<file path="src/rtl/i2s_rx_deser.sv">
// I2S receiver: oversamples bclk/lrclk/sdata on clk and deserialises each stereo frame
// into parallel left/right words, strobing sample_valid once per complete L/R pair.
module i2s_rx_deser #(
    parameter int WIDTH = 16
) (
    input  logic             clk,
    input  logic             reset,
    input  logic             bclk,
    input  logic             lrclk,
    input  logic             sdata,
    output logic [WIDTH-1:0] left_sample,
    output logic [WIDTH-1:0] right_sample,
    output logic             sample_valid,
    output logic             frame_err,
    output logic [1:0]       dbg_state
);

    localparam int CW = $clog2(WIDTH + 1);
    localparam logic [CW-1:0] LAST_BIT = CW'(WIDTH - 1);

    typedef enum logic [1:0] {
        IDLE  = 2'd0,
        SHIFT = 2'd1,
        PAD   = 2'd2
    } state_t;

    state_t state, state_nxt;

    logic bclk_m, bclk_s, bclk_d;
    logic lr_m, lr_s, lr_prev;
    logic sd_m, sd_s;
    logic bclk_rise, lr_change;

    logic             channel;
    logic [WIDTH-1:0] shreg;
    logic [WIDTH-1:0] word;
    logic [CW-1:0]    bitcnt;
    logic [WIDTH-1:0] left_hold;
    logic             left_hold_ok;

    logic shift_en, start_word, word_done, err_pulse;

    always_ff @(posedge clk) begin
        if (reset) begin
            bclk_m <= 1'b0;
            bclk_s <= 1'b0;
            bclk_d <= 1'b0;
            lr_m   <= 1'b0;
            lr_s   <= 1'b0;
            sd_m   <= 1'b0;
            sd_s   <= 1'b0;
        end else begin
            bclk_m <= bclk;
            bclk_s <= bclk_m;
            bclk_d <= bclk_s;
            lr_m   <= lrclk;
            lr_s   <= lr_m;
            sd_m   <= sdata;
            sd_s   <= sd_m;
        end
    end

    assign bclk_rise = bclk_s & ~bclk_d;
    assign lr_change = bclk_rise & (lr_s ^ lr_prev);
    assign word      = {shreg[WIDTH-2:0], sd_s};
    assign dbg_state = state;

    always_ff @(posedge clk) begin
        if (reset) state <= IDLE;
        else       state <= state_nxt;
    end

    // With exact-width slots the LSB arrives on the same rise that reveals the new
    // lrclk level, so a change at bitcnt == WIDTH-1 completes the word rather than erroring.
    always_comb begin
        state_nxt  = state;
        shift_en   = 1'b0;
        start_word = 1'b0;
        word_done  = 1'b0;
        err_pulse  = 1'b0;
        case (state)
            IDLE: begin
                if (lr_change) begin
                    start_word = 1'b1;
                    state_nxt  = SHIFT;
                end
            end
            SHIFT: begin
                if (lr_change) begin
                    start_word = 1'b1;
                    if (bitcnt == LAST_BIT) begin
                        shift_en  = 1'b1;
                        word_done = 1'b1;
                    end else begin
                        err_pulse = 1'b1;
                    end
                end else if (bclk_rise) begin
                    shift_en = 1'b1;
                    if (bitcnt == LAST_BIT) begin
                        word_done = 1'b1;
                        state_nxt = PAD;
                    end
                end
            end
            PAD: begin
                if (lr_change) begin
                    start_word = 1'b1;
                    state_nxt  = SHIFT;
                end
            end
            default: state_nxt = IDLE;
        endcase
    end

    // sample_valid is a bare strobe with no back-pressure: the downstream registers
    // must load left_sample/right_sample in the single cycle it is high.
    always_ff @(posedge clk) begin
        if (reset) begin
            lr_prev      <= 1'b0;
            channel      <= 1'b0;
            shreg        <= '0;
            bitcnt       <= '0;
            left_hold    <= '0;
            left_hold_ok <= 1'b0;
            left_sample  <= '0;
            right_sample <= '0;
            sample_valid <= 1'b0;
            frame_err    <= 1'b0;
        end else begin
            sample_valid <= 1'b0;
            frame_err    <= 1'b0;
            if (bclk_rise) lr_prev <= lr_s;
            if (shift_en) begin
                shreg  <= word;
                bitcnt <= bitcnt + CW'(1);
            end
            if (start_word) begin
                bitcnt  <= '0;
                channel <= lr_s;
            end
            if (err_pulse) begin
                frame_err    <= 1'b1;
                left_hold_ok <= 1'b0;
            end
            if (word_done) begin
                if (!channel) begin
                    left_hold    <= word;
                    left_hold_ok <= 1'b1;
                end else if (left_hold_ok) begin
                    left_sample  <= left_hold;
                    right_sample <= word;
                    sample_valid <= 1'b1;
                    left_hold_ok <= 1'b0;
                end
            end
        end
    end

endmodule
</file>
<file path="config.mk">
export PLATFORM = ihp-sg13g2
export DESIGN_NAME = i2s_rx_deser
export DESIGN_NICKNAME = d
export VERILOG_FILES = /design/src/rtl/i2s_rx_deser.sv
export SDC_FILE = /design/constraint.sdc
export NUM_CORES = 1
export LEC_CHECK = 0
export BUFFER_PORTS_ARGS = -buffer_cell sg13g2_buf_2
export CAP_MARGIN = 20
export CORE_ASPECT_RATIO = 0.75
export CORE_MARGIN = 24
export CORE_UTILIZATION = 40
export DETAILED_ROUTE_END_ITERATION = 10
export GPL_ROUTABILITY_DRIVEN = 0
export PLACE_DENSITY_LB_ADDON = 0.08
export SETUP_SLACK_MARGIN = 0.2
export SYNTH_ARGS = -nofsm -noshare
export SYNTH_HDL_FRONTEND = slang
export SYNTH_SLANG_ARGS = --single-unit
</file>
<file path="constraint.sdc">
create_clock -name clk -period 2.7 [get_ports clk]
set_input_delay 0.81 -clock clk [delete_from_list [all_inputs] [get_ports clk]]
set_output_delay 0.81 -clock clk [all_outputs]
set_load 0.03 [all_outputs]
</file>
# Word level (Yosys, flattened, before mapping)
# Index checks and enable logic that the tools add are counted.
word_totals:
  regBits: 82
  inputBits: 5
  output_inout_bits: 36
  word_cells: 63
classes:
  add_sub_neg: 1
  eq_ne: 7
  muxes: 23
  bitwise_logic: 6
  reduce_logical: 8
op_table:
  columns: ["op", "count"]
  rows:
  - ["1-bit two-way mux", 18]
  - ["2-bit two-way mux", 4]
  - ["2-bit inequality test, second input constant", 3]
  - ["3-bit OR reduction", 2]
  - ["5-bit by 1-bit adder with 5-bit output, second input constant", 1]
  - ["5-bit by 4-bit == test with 1-bit output, second input constant", 1]
  - ["2-bit case mux with 2 select lines", 1]
  - ["4-bit AND reduction", 1]
  - ["2-bit OR reduction", 2]
  - ["1-bit inverter", 3]
  - ["3-bit AND reduction", 1]
  - ["1-bit bitwise AND", 2]
  - ["2-bit by 1-bit == test with 1-bit output, second input constant", 1]
  - ["2-bit == test, second input constant", 1]
  - ["2-bit logical NOT", 1]
  - ["2-bit by 1-bit inequality test with 1-bit output, second input constant", 1]
  - ["2-bit AND reduction", 1]
  - ["1-bit XOR", 1]

# Longest topological paths before layout
# Gate-level depths: netlist of the first run.
logic_depth:
  depth_word: 9
  depth_mapped: 7
  ltp_nobuf: 4

# Worst setup path before layout of the first run
# OpenSTA, ideal clock, no wires.
synth_timing:
  path_type: "input port to flip-flop"
  startpoint: "in reset"
  endpoint: "reg state[1] (netlist: dbg_state[1])"
  setup_ns: 0.124
  arrival_time_ns: 1.328
  t_required_ns: 2.576
  path_slack_ns: 1.248
  stages: 4
  n_path_buf: 3
  cell_sequence: "buf_1 buf_1 buf_1 nor2_1"
synth_rtl:
  columns: ["element", "line", "text"]
  rows:
  - ["from (decl)", "7", "input logic reset,"]
  - ["to (signal assigned)", "70", "else state <= state_nxt;"]
  - ["to (decl)", "27", "state_t state, state_nxt;"]
# No word-level cell between the ends.

# Worst setup path after layout of the first run
layout_timing:
  startpoint: "reg bitcnt[0]"
  endpoint: "reg left_hold[5]"
layout_between:
  elab_chain_len: 6
layout_lines:
  columns: ["element", "line", "text"]
  rows:
  - ["from (decl)", "37", "logic [CW-1:0] bitcnt;"]
  - ["from (signal assigned)", "135", "bitcnt <= bitcnt + CW'(1);"]
  - ["5-bit by 4-bit == test with 1-bit output *", "91, 99", null]
  - ["1-bit two-way mux *", "91, 99", null]
  - ["1-bit two-way mux", "97", "end else if (bclk_rise) begin"]
  - ["1-bit two-way mux *", "89", "if (lr_change) begin"]
  - ["1-bit two-way mux *", "81", "case (state)"]
  - ["2-bit AND reduction (no line) *", null, null]
  - ["to (signal assigned)", "147", "left_hold <= word;"]
  - ["to (decl)", "38", "logic [WIDTH-1:0] left_hold;"]
# Mark *: on every way between the ends. The rest lies on a longest branch, timed or not.
# A chain may end at the register's enable or synchronous reset.

==> results.yml, run 1 <==
clock_tree:
  cts_hold_buffers: 0
  post-cts-setup-buffer-count: 0
  max-clock-path-buffers: 2
  tritoncts_clock_tree: "done"
  root_buffer: "buf_8"
  cts_buffers: 17
  cts.clk_slew.worst_paths_ps: 30
  h-tree-depth: 4
  clkSinkCount: 82
  postCtsResizedCells: 0
  worstSkewPairLatency_ps: 300
sta:
  clock_skew_after_layout_ps: 5.856
  drv_fanout: 1
  fin_setup_tns_ps: 0
  hold_violations: 0
  report.final.setup_viol: 0
  worst_pin_slew_ps: 415.5
  slew-limit-headroom_pct: 83.43
  drv_slew: 0
  timing.fmax_mhz: 583.4
  period_minus_ws_final_ps: 1714
  final.period_utilization_pct: 63.49
  rsz_0062_raised_after_global_routing: "false"
floorplan:
  initial_standard_cell_utilization_of_the_core_pct: 42.38
  rows: 28
  io-pin-count: 41
  design.die.area_mm2: 0.03152
  num_tap_cells: 0
  core_mm2: 0.01575
  floorplan.die.height_um: 159.9
  floorplan.die.width_um: 197.2
cells_and_area:
  drive_above_1_share_pct: 13.56
  layout_common_cells: "dfrbpq_1, tiehi, nor2b_1, mux2_1, buf_2"
  fillCellCount: 879
  final_net_count: 443
  postLayoutCellArea_mm2: 0.008370
  n_antenna_cell: 0
  syn2layout_area_growth_pct: 25.39
logic_synthesis:
  synthesis.area_mm2: 0.006675
  syn-instance-count: 293
  synth.distinct_cells: 29
  synth.largest_area_cell: "dfrbpq_1"
  synth_top_area_share_pct: 60.18
  synth_warnings: 1
  ys_seq_elements: 82
  synth_area_leaders: "dfrbpq_1, mux2_1, nor2b_1"
  syn-mean-instance-area_um2: 22.78
  synth.yosys.seq_area_share_pct: 60.18
drt:
  routed_wirelength_um: 10180
  vias_per_cell: 5.156
  metal4RoutedLength_um: 91
  wl_metal3_um: 4862
  route.antenna.remaining_nets: 0
  detail_route.drc_violations: 0
  firstDrtPassIters: 4
  detailedRoute.firstIterationViolations: 97
  wl_per_cell_um: 22.62
  dr_total_vias: 2320
  metal2Wirelength_um: 5223
place:
  port-buffer-count: 40
  post_place_instance_area_mm2: 0.007544
  place.detailed.hpwl_um: 7450
critical_path:
  kind_of_critical_path: "reg2reg"
  worst_ep_arrival_time_ps: 1890
  timing.critical_path.fanout_max: 7
  critical_path.endpoint_type: "flip-flop"
  setup.worst_path.start_class: "flip-flop"
  critPathRequiredTime_ps: 2880
grt:
  track_usage_pct: 4.712
  grt_start_max_net_pins: 17
  grt_pass1_wl_um: 16500
  grt_pass1_vias: 2545
  grt.overflow.total: 0
  number_of_antenna_violations_at_the_first_check_in_global_routing: 0
pwr:
  vdd_drop_max_mv: 2.284
  powerDensity_mw_per_mm2: 357.6
  leakage_nw: 507.0
job:
  timing.max_cap.violations: 0
status:
  violations: "fanout limit"
  outcome: "complete, but fails checks"
hold_path:
  timing.hold.worst.class: "reg2reg"
==> final cells by class <==
class / count / area, µm² / area share, %
tie cells: 82 / 595.1 / 7.110
flip-flops and latches: 82 / 4017 / 47.99
clock buffers: 17 / 749.3 / 8.953
multi-input cells: 189 / 2377 / 28.40
inverters: 3 / 16.33 / 0.1951
repair buffers: 63 / 538.9 / 6.438
clock inverters: 14 / 76.20 / 0.9105
==> logic make-up after synthesis <==
kind of cell	Yosys count	share of synthesized area, %
AND/OR/NAND/NOR	108	15.11
AO/OA/AOI/OAI	15	2.609
flip-flops	82	60.18
other	1	0.1087
multiplexers	65	17.67
buffers and inverters	21	4.104
XOR/XNOR	1	0.2175
==> flip-flops by register name, indices dropped and copies added (netlist names), 2 cells and up <==
name          flops
bitcnt            5
dbg_state         2
left_sample      16
right_sample     16
shreg            15
left_hold        16
==> through the flow <==
step / total power, mW / setup slack (ps) / cells / hold WS (ps) / util [%]
final: 2.993 / 985.8 / 450 / 257.7 / 53.15
after CTS: 3.020 / 959.7 / 450 / 260.5 / 53.15
after global placement: 1.703 / 960.6 / 419 / 248.6 / 47.90
after floorplan: 1.693 / 1248 / 374 / 246.4 / -
after detailed placement: 1.703 / 929.1 / 419 / 250.9 / 47.90
after global routing: 3.081 / 814.0 / 450 / 262.3 / 53.15
==> critical path, stage by stage, from the launching register on <==
cell and delay, ps:
dfrbpq_1 250, nand4_1 250, nor4_2 190, nor2b_1 410, buf_1 290, mux2_1 210
==> report_power, final <==
part | internal (mW) | total, mW | switching (mW)
clock network | 0.902 | 1.30 | 0.401
logic | 0.00926 | 0.0389 | 0.0296
registers | 1.65 | 1.65 | 0.00154
total | 2.56 | 2.99 | 0.432
==> metal layers <==
layer	vias up	part of all wire [%]	global-route usage [%]
Metal3	25	48	7.746
Metal4	0	0.89	0
Metal1	1290	-	-
Metal5	-	0	0
Metal2	1005	51	11.49
==> worst paths after layout <==
| path | cells after the start | startpoint | slack, ps | endpoint |
|---|---|---|---|---|
| min | 1 | bclk_m$_SDFF_PP0_ | 260 | bclk_s$_SDFF_PP0_ |
| max reg2reg | 5 | bitcnt[0]$_SDFFE_PP0P_ | 990 | left_hold[5]$_SDFFE_PP0P_ |
| max | 5 | bitcnt[0]$_SDFFE_PP0P_ | 990 | left_hold[5]$_SDFFE_PP0P_ |
| min reg2reg | 1 | bclk_m$_SDFF_PP0_ | 260 | bclk_s$_SDFF_PP0_ |
==> Yosys cell counts <==
master	count
a21o_1	1
a21oi_1	4
a221oi_1	6
a22oi_1	1
and2_1	2
and3_1	1
and4_1	1
buf_1	9
buf_16	1
buf_2	1
buf_4	3
buf_8	4
dfrbpq_1	82
inv_1	3
mux2_1	65
nand2_1	4
nand2b_1	4
nand2b_2	1
nand3_1	3
nand4_1	2
nor2_1	5
nor2b_1	75
nor3_1	4
nor4_1	2
nor4_2	1
o21ai_1	3
or3_1	3
tiehi	1
xor2_1	1
No activity file was read; power rests on OpenSTA's default activity.
==> inputs of run 2 (changes only) <==
==> constraint.sdc (replaced) <==
create_clock -name clk -period 1.72 [get_ports clk]
set_input_delay 0.516 -clock clk [delete_from_list [all_inputs] [get_ports clk]]
set_output_delay 0.516 -clock clk [all_outputs]
set_load 0.03 [all_outputs]
==> run 2 against run 1 <==
  * The run still ends with fanout limit unresolved
  * First-iteration DRC count up 10%
  * Setup slack got worse by 640 ps
  * Highest routed layer unchanged
  * Worst hold slack lost 1.2 ps
  * Non-clock buffer count grew 4
  * Critical endpoint is now right_sample[6]$_SDFFE_PP0P_
==> results.yml, run 2 (synthesis results as in run 1) <==
cells_and_area:
  final-instance-count-excl-fill: 454
  syn2layout_area_growth_pct: 26.09
  postLayoutCellArea_mm2: 0.008417
  drive_above_1_share_pct: 13.88
  largest_registers: "left_hold x16, left_sample x16, right_sample x16"
  n_antenna_cell: 0
  final_net_count: 447
  layout_common_cells: "dfrbpq_1, tiehi, nor2b_1, mux2_1, buf_2"
  fillCellCount: 858
floorplan:
  design.die.area_mm2: 0.03152
  num_tap_cells: 0
  core_mm2: 0.01575
  rows: 28
  floorplan.die.width_um: 197.2
  initial_standard_cell_utilization_of_the_core_pct: 42.38
  io-pin-count: 41
  floorplan.die.height_um: 159.9
sta:
  report.final.setup_viol: 0
  clock_skew_after_layout_ps: 5.123
  worst_path_setup_slack_after_routing_ps: 342.5
  slew-limit-headroom_pct: 86.98
  final.period_utilization_pct: 80.09
  hold_violations: 0
  drv_fanout: 1
  fin_setup_tns_ps: 0
  drv_slew: 0
  timing.fmax_mhz: 726.0
  worst_pin_slew_ps: 326.5
  period_minus_ws_final_ps: 1377
  rsz_0062_raised_after_global_routing: "false"
status:
  violations: "fanout limit"
  outcome: "complete, but fails checks"
grt:
  track_usage_pct: 4.507
  grt_pass1_vias: 2521
  grt_pass1_wl_um: 16070
  number_of_antenna_violations_at_the_first_check_in_global_routing: 0
  grt_start_max_net_pins: 17
  grt.overflow.total: 0
drt:
  route.antenna.remaining_nets: 0
  detailedRoute.firstIterationViolations: 107
  vias_per_cell: 5.015
  detail_route.drc_violations: 0
  firstDrtPassIters: 4
  wl_per_cell_um: 22.11
  dr_total_vias: 2277
  routed_wirelength_um: 10040
place:
  post_place_instance_area_mm2: 0.007577
  place_inst: 422
  place.detailed.hpwl_um: 7463
  place_ws_ps: 281.2
  port-buffer-count: 40
clock_tree:
  tritoncts_clock_tree: "done"
  root_buffer: "buf_8"
  cts_buffers: 17
  h-tree-depth: 4
  max-clock-path-buffers: 2
  cts.clk_slew.worst_paths_ps: 30
  cts_hold_buffers: 0
  worstSkewPairLatency_ps: 290
  clkSinkCount: 82
pwr:
  powerDensity_mw_per_mm2: 557.9
  vdd_drop_max_mv: 5.887
  total_power_mw: 4.696
  leakage_nw: 509.6
critical_path:
  crit_path_top_delay_cell: "dfrbpq_1"
  critPathRequiredTime_ps: 1890
  timing.critical_path.fanout_max: 8
  kind_of_critical_path: "reg2reg"
  critical_path.endpoint_type: "flip-flop"
  crit_buf_inv: 3
  setup.worst_path.start_class: "flip-flop"
  worst_path_largest_cell_delay_ps: 230
  cp_cell_sequence: "nand4_1, buf_4, nor4_2, nand3_1, buf_2, buf_1, mux2_1"
  worst_ep_arrival_time_ps: 1550
  cpLargestDelayFamily: "buffers and inverters"
job:
  timing.max_cap.violations: 0
hold_path:
  timing.hold.worst.class: "reg2reg"
[run 2: cell types whose count changed in the layout (fill, tap and decap cells not counted), sizes merged]
cell	change
buf	+4
[run 2: through the flow]
step	hold WS, ps	utilization [%]
after floorplan	246.4	-
after global placement	248.4	48.11
after detailed placement	249.5	48.11
after CTS	257.6	53.35
after global routing	263.5	53.44
final	256.5	53.44
[run 2: area by class of cell]
type	count	area (µm²)	area share [%]
multi-input combinational	189	2377	28.24
clock inverter	14	76.20	0.9054
sequential	82	4017	47.73
inverter	3	16.33	0.1940
clock buffer	17	749.3	8.903
timing repair buffer	67	586.1	6.963
tie	82	595.1	7.070
[run 2: what timing repair did]
action                     4_1_cts  5_1_grt
hold endpoints to repair         0        0
resized for setup                0        0
setup buffers                    0        1
setup endpoints to repair        0       32
[run 2: path summary, 6_finish.rpt]
check	start	cells past startpoint	end	slack (ps)
min reg2reg	lr_m$_SDFF_PP0_	1	lr_s$_SDFF_PP0_	260
min	lr_m$_SDFF_PP0_	1	lr_s$_SDFF_PP0_	260
max reg2reg	bitcnt[0]$_SDFFE_PP0P_	7	right_sample[6]$_SDFFE_PP0P_	340
max	bitcnt[0]$_SDFFE_PP0P_	7	right_sample[6]$_SDFFE_PP0P_	340
[run 2: per-layer routing]
layer	vias to the layer above	wire length, µm	track usage, %
Metal2	948	5213	10.74
Metal1	1303	-	-
Metal5	-	0	0
Metal4	0	129	0
Metal3	26	4694	7.604
[run 2: power breakdown]
| group | internal [mW] | switching (mW) | total (mW) |
|---|---|---|---|
| combinational | 0.0159 | 0.0474 | 0.0634 |
| clock | 1.41 | 0.626 | 2.04 |
| sequential | 2.59 | 0.00224 | 2.59 |
==> inputs of run 3 (changes only) <==
==> constraint.sdc (replaced) <==
create_clock -name clk -period 1.2 [get_ports clk]
set_input_delay 0.36 -clock clk [delete_from_list [all_inputs] [get_ports clk]]
set_output_delay 0.36 -clock clk [all_outputs]
set_load 0.03 [all_outputs]
==> run 3 against run 2 <==
  * The run ends with fanout limit, setup timing unresolved
  * Global-route usage up 0.31 points
  * Count of clock-buffer cells in the layout up 1
  * Setup slack worse by 370 ps
  * Combinational power up 83%
  * Die area unchanged
  * Total power up 44%
  * Maximum frequency up 12%
  * Wire length up 9.2%
  * Clock power up 44%
  * Register-to-register slack worse by 370 ps
  * First-iteration DRC count up 52%
  * Largest cell class unchanged
==> results.yml, run 3 (synthesis results as in run 1) <==
place:
  port-buffer-count: 40
  place_inst: 430
  post_place_instance_area_mm2: 0.007778
  place.detailed.hpwl_um: 7461
pwr:
  vdd_drop_max_mv: 3.962
  total_power_mw: 6.779
  leakage_nw: 464.6
  powerDensity_mw_per_mm2: 702.3
grt:
  grt_pass1_wl_um: 16980
  track_usage_pct: 4.814
  grt.overflow.total: 0
  grt_start_max_net_pins: 17
  grt_pass1_vias: 2592
  number_of_antenna_violations_at_the_first_check_in_global_routing: 0
sta:
  clock_skew_after_layout_ps: 5.717
  drv_fanout: 1
  hold_violations: 0
  worst_path_setup_slack_after_routing_ps: -26.95
  slew-limit-headroom_pct: 89.12
  rsz_0062_raised_after_global_routing: "true"
  final.period_utilization_pct: 102.2
  timing.fmax_mhz: 815.0
  report.final.setup_viol: 16
  period_minus_ws_final_ps: 1227
  drv_slew: 0
  worst_hold_slack_ps: 213.3
  worst_pin_slew_ps: 272.7
critical_path:
  crit_path_top_delay_cell: "dfrbpq_2"
  cp_cell_sequence: "nand4_1, buf_1, buf_1, buf_2, buf_8, buf_8, nor3_2, mux2_1, nor3_2"
  critical_path.reg2reg.startpoint: "bitcnt[3]$_SDFFE_PP0P_"
  setup.worst_path.start_class: "flip-flop"
  kind_of_critical_path: "reg2reg"
  critPathRequiredTime_ps: 1370
  rrSetupSlack_ps: -30
  critical_path.endpoint_type: "flip-flop"
  timing.critical_path.fanout_max: 3
  worst_path_largest_cell_delay_ps: 190
  crit_buf_inv: 5
  worst_ep_arrival_time_ps: 1400
  worstSetupStartpoint: "bitcnt[3]$_SDFFE_PP0P_"
  cpLargestDelayFamily: "buffers and inverters"
clock_tree:
  tritoncts_clock_tree: "done"
  cts_hold_buffers: 0
  cts_buffers: 17
  max-clock-path-buffers: 2
  h-tree-depth: 4
  cts.clk_slew.worst_paths_ps: 30
  root_buffer: "buf_8"
  worstSkewPairLatency_ps: 300
  clkSinkCount: 82
cells_and_area:
  layout.core_utilization_pct: 61.29
  layout_common_cells: "tiehi, nor2b_1, mux2_1, dfrbpq_1, buf_1"
  postLayoutCellArea_mm2: 0.009653
  final_net_count: 484
  n_antenna_cell: 0
  most_common_cell_after_layout_fill_and_taps_aside: "tiehi"
  drive_above_1_share_pct: 25.61
  final-instance-count-excl-fill: 492
  syn2layout_area_growth_pct: 44.60
  largest_registers: "left_hold x16, left_sample x16, right_sample x16"
floorplan:
  num_tap_cells: 0
  floorplan.die.width_um: 197.2
  floorplan.die.height_um: 159.9
  rows: 28
  initial_standard_cell_utilization_of_the_core_pct: 42.38
  core_mm2: 0.01575
  io-pin-count: 41
  design.die.area_mm2: 0.03152
status:
  outcome: "complete, but fails checks"
  violations: "fanout limit, setup timing"
drt:
  metal4RoutedLength_um: 205
  detail_route.drc_violations: 0
  wl_per_cell_um: 22.28
  metal2Wirelength_um: 6000
  wl_metal3_um: 4735
  route.antenna.remaining_nets: 0
  dr_total_vias: 2446
  routed_wirelength_um: 10960
  detailedRoute.firstIterationViolations: 163
  firstDrtPassIters: 4
  vias_per_cell: 4.972
hold_path:
  worstHoldStart: "sdata"
  timing.hold.worst.class: "in2reg"
job:
  timing.max_cap.violations: 0
run 3: worst paths after layout:
| path | to | cells past startpoint |
|---|---|---|
| max | bitcnt[4]$_SDFFE_PP0P_ | 9 |
| min | sd_m$_SDFF_PP0_ | 2 |
| max reg2reg | bitcnt[4]$_SDFFE_PP0P_ | 9 |
| min reg2reg | lr_s$_SDFF_PP0_ | 1 |
run 3: layer usage:
layer,global-route usage [%],vias up,part of all wire [%]
Metal2,11.95,1019,55
Metal4,0,5,1.9
Metal1,-,1375,-
Metal5,0,-,0.20
Metal3,7.746,47,43
run 3: report_power, final:
group / internal (mW) / switching (mW) / total (mW)
clock: 2.04 / 0.905 / 2.94
sequential: 3.72 / 0.00371 / 3.72
combinational: 0.0421 / 0.0739 / 0.116
total: 5.80 / 0.983 / 6.78
run 3: worst reg2reg max path, delay by kind of cell, from the launching register on:
family / cells / stage delay [ps]
and+or+nand+nor: 3 / 320
muxes: 1 / 180
buffers and inverters: 5 / 400
DFF: 1 / 190
run 3: metrics by stage:
| stage | worst slack (ps) | TNS (ps) |
|---|---|---|
| 2_1_floorplan | 102.4 | 0 |
| 3_3_place_gp | 6.080 | 0 |
| 3_5_place_dp | 14.51 | 0 |
| 4_1_cts | 61.78 | 0 |
| 5_1_grt | -95.60 | -3729 |
| 6_report | -26.95 | -109.8 |
run 3: cell type report:
class | count | area, µm²
tie | 82 | 595.1
fill | 785 | 6096
inverter | 3 | 16.33
clock inverter | 14 | 76.20
timing repair buffer | 104 | 1709
multi-input combinational | 189 | 2440
sequential | 82 | 4059
clock buffer | 18 | 756.6
run 3: timing repair:
| item | CTS | global route |
|---|---|---|
| endpoints found under the setup margin | 74 | 95 |
| pin swaps | 4 | 13 |
| setup buffers | 15 | 15 |
| resized for setup | 25 | 76 |
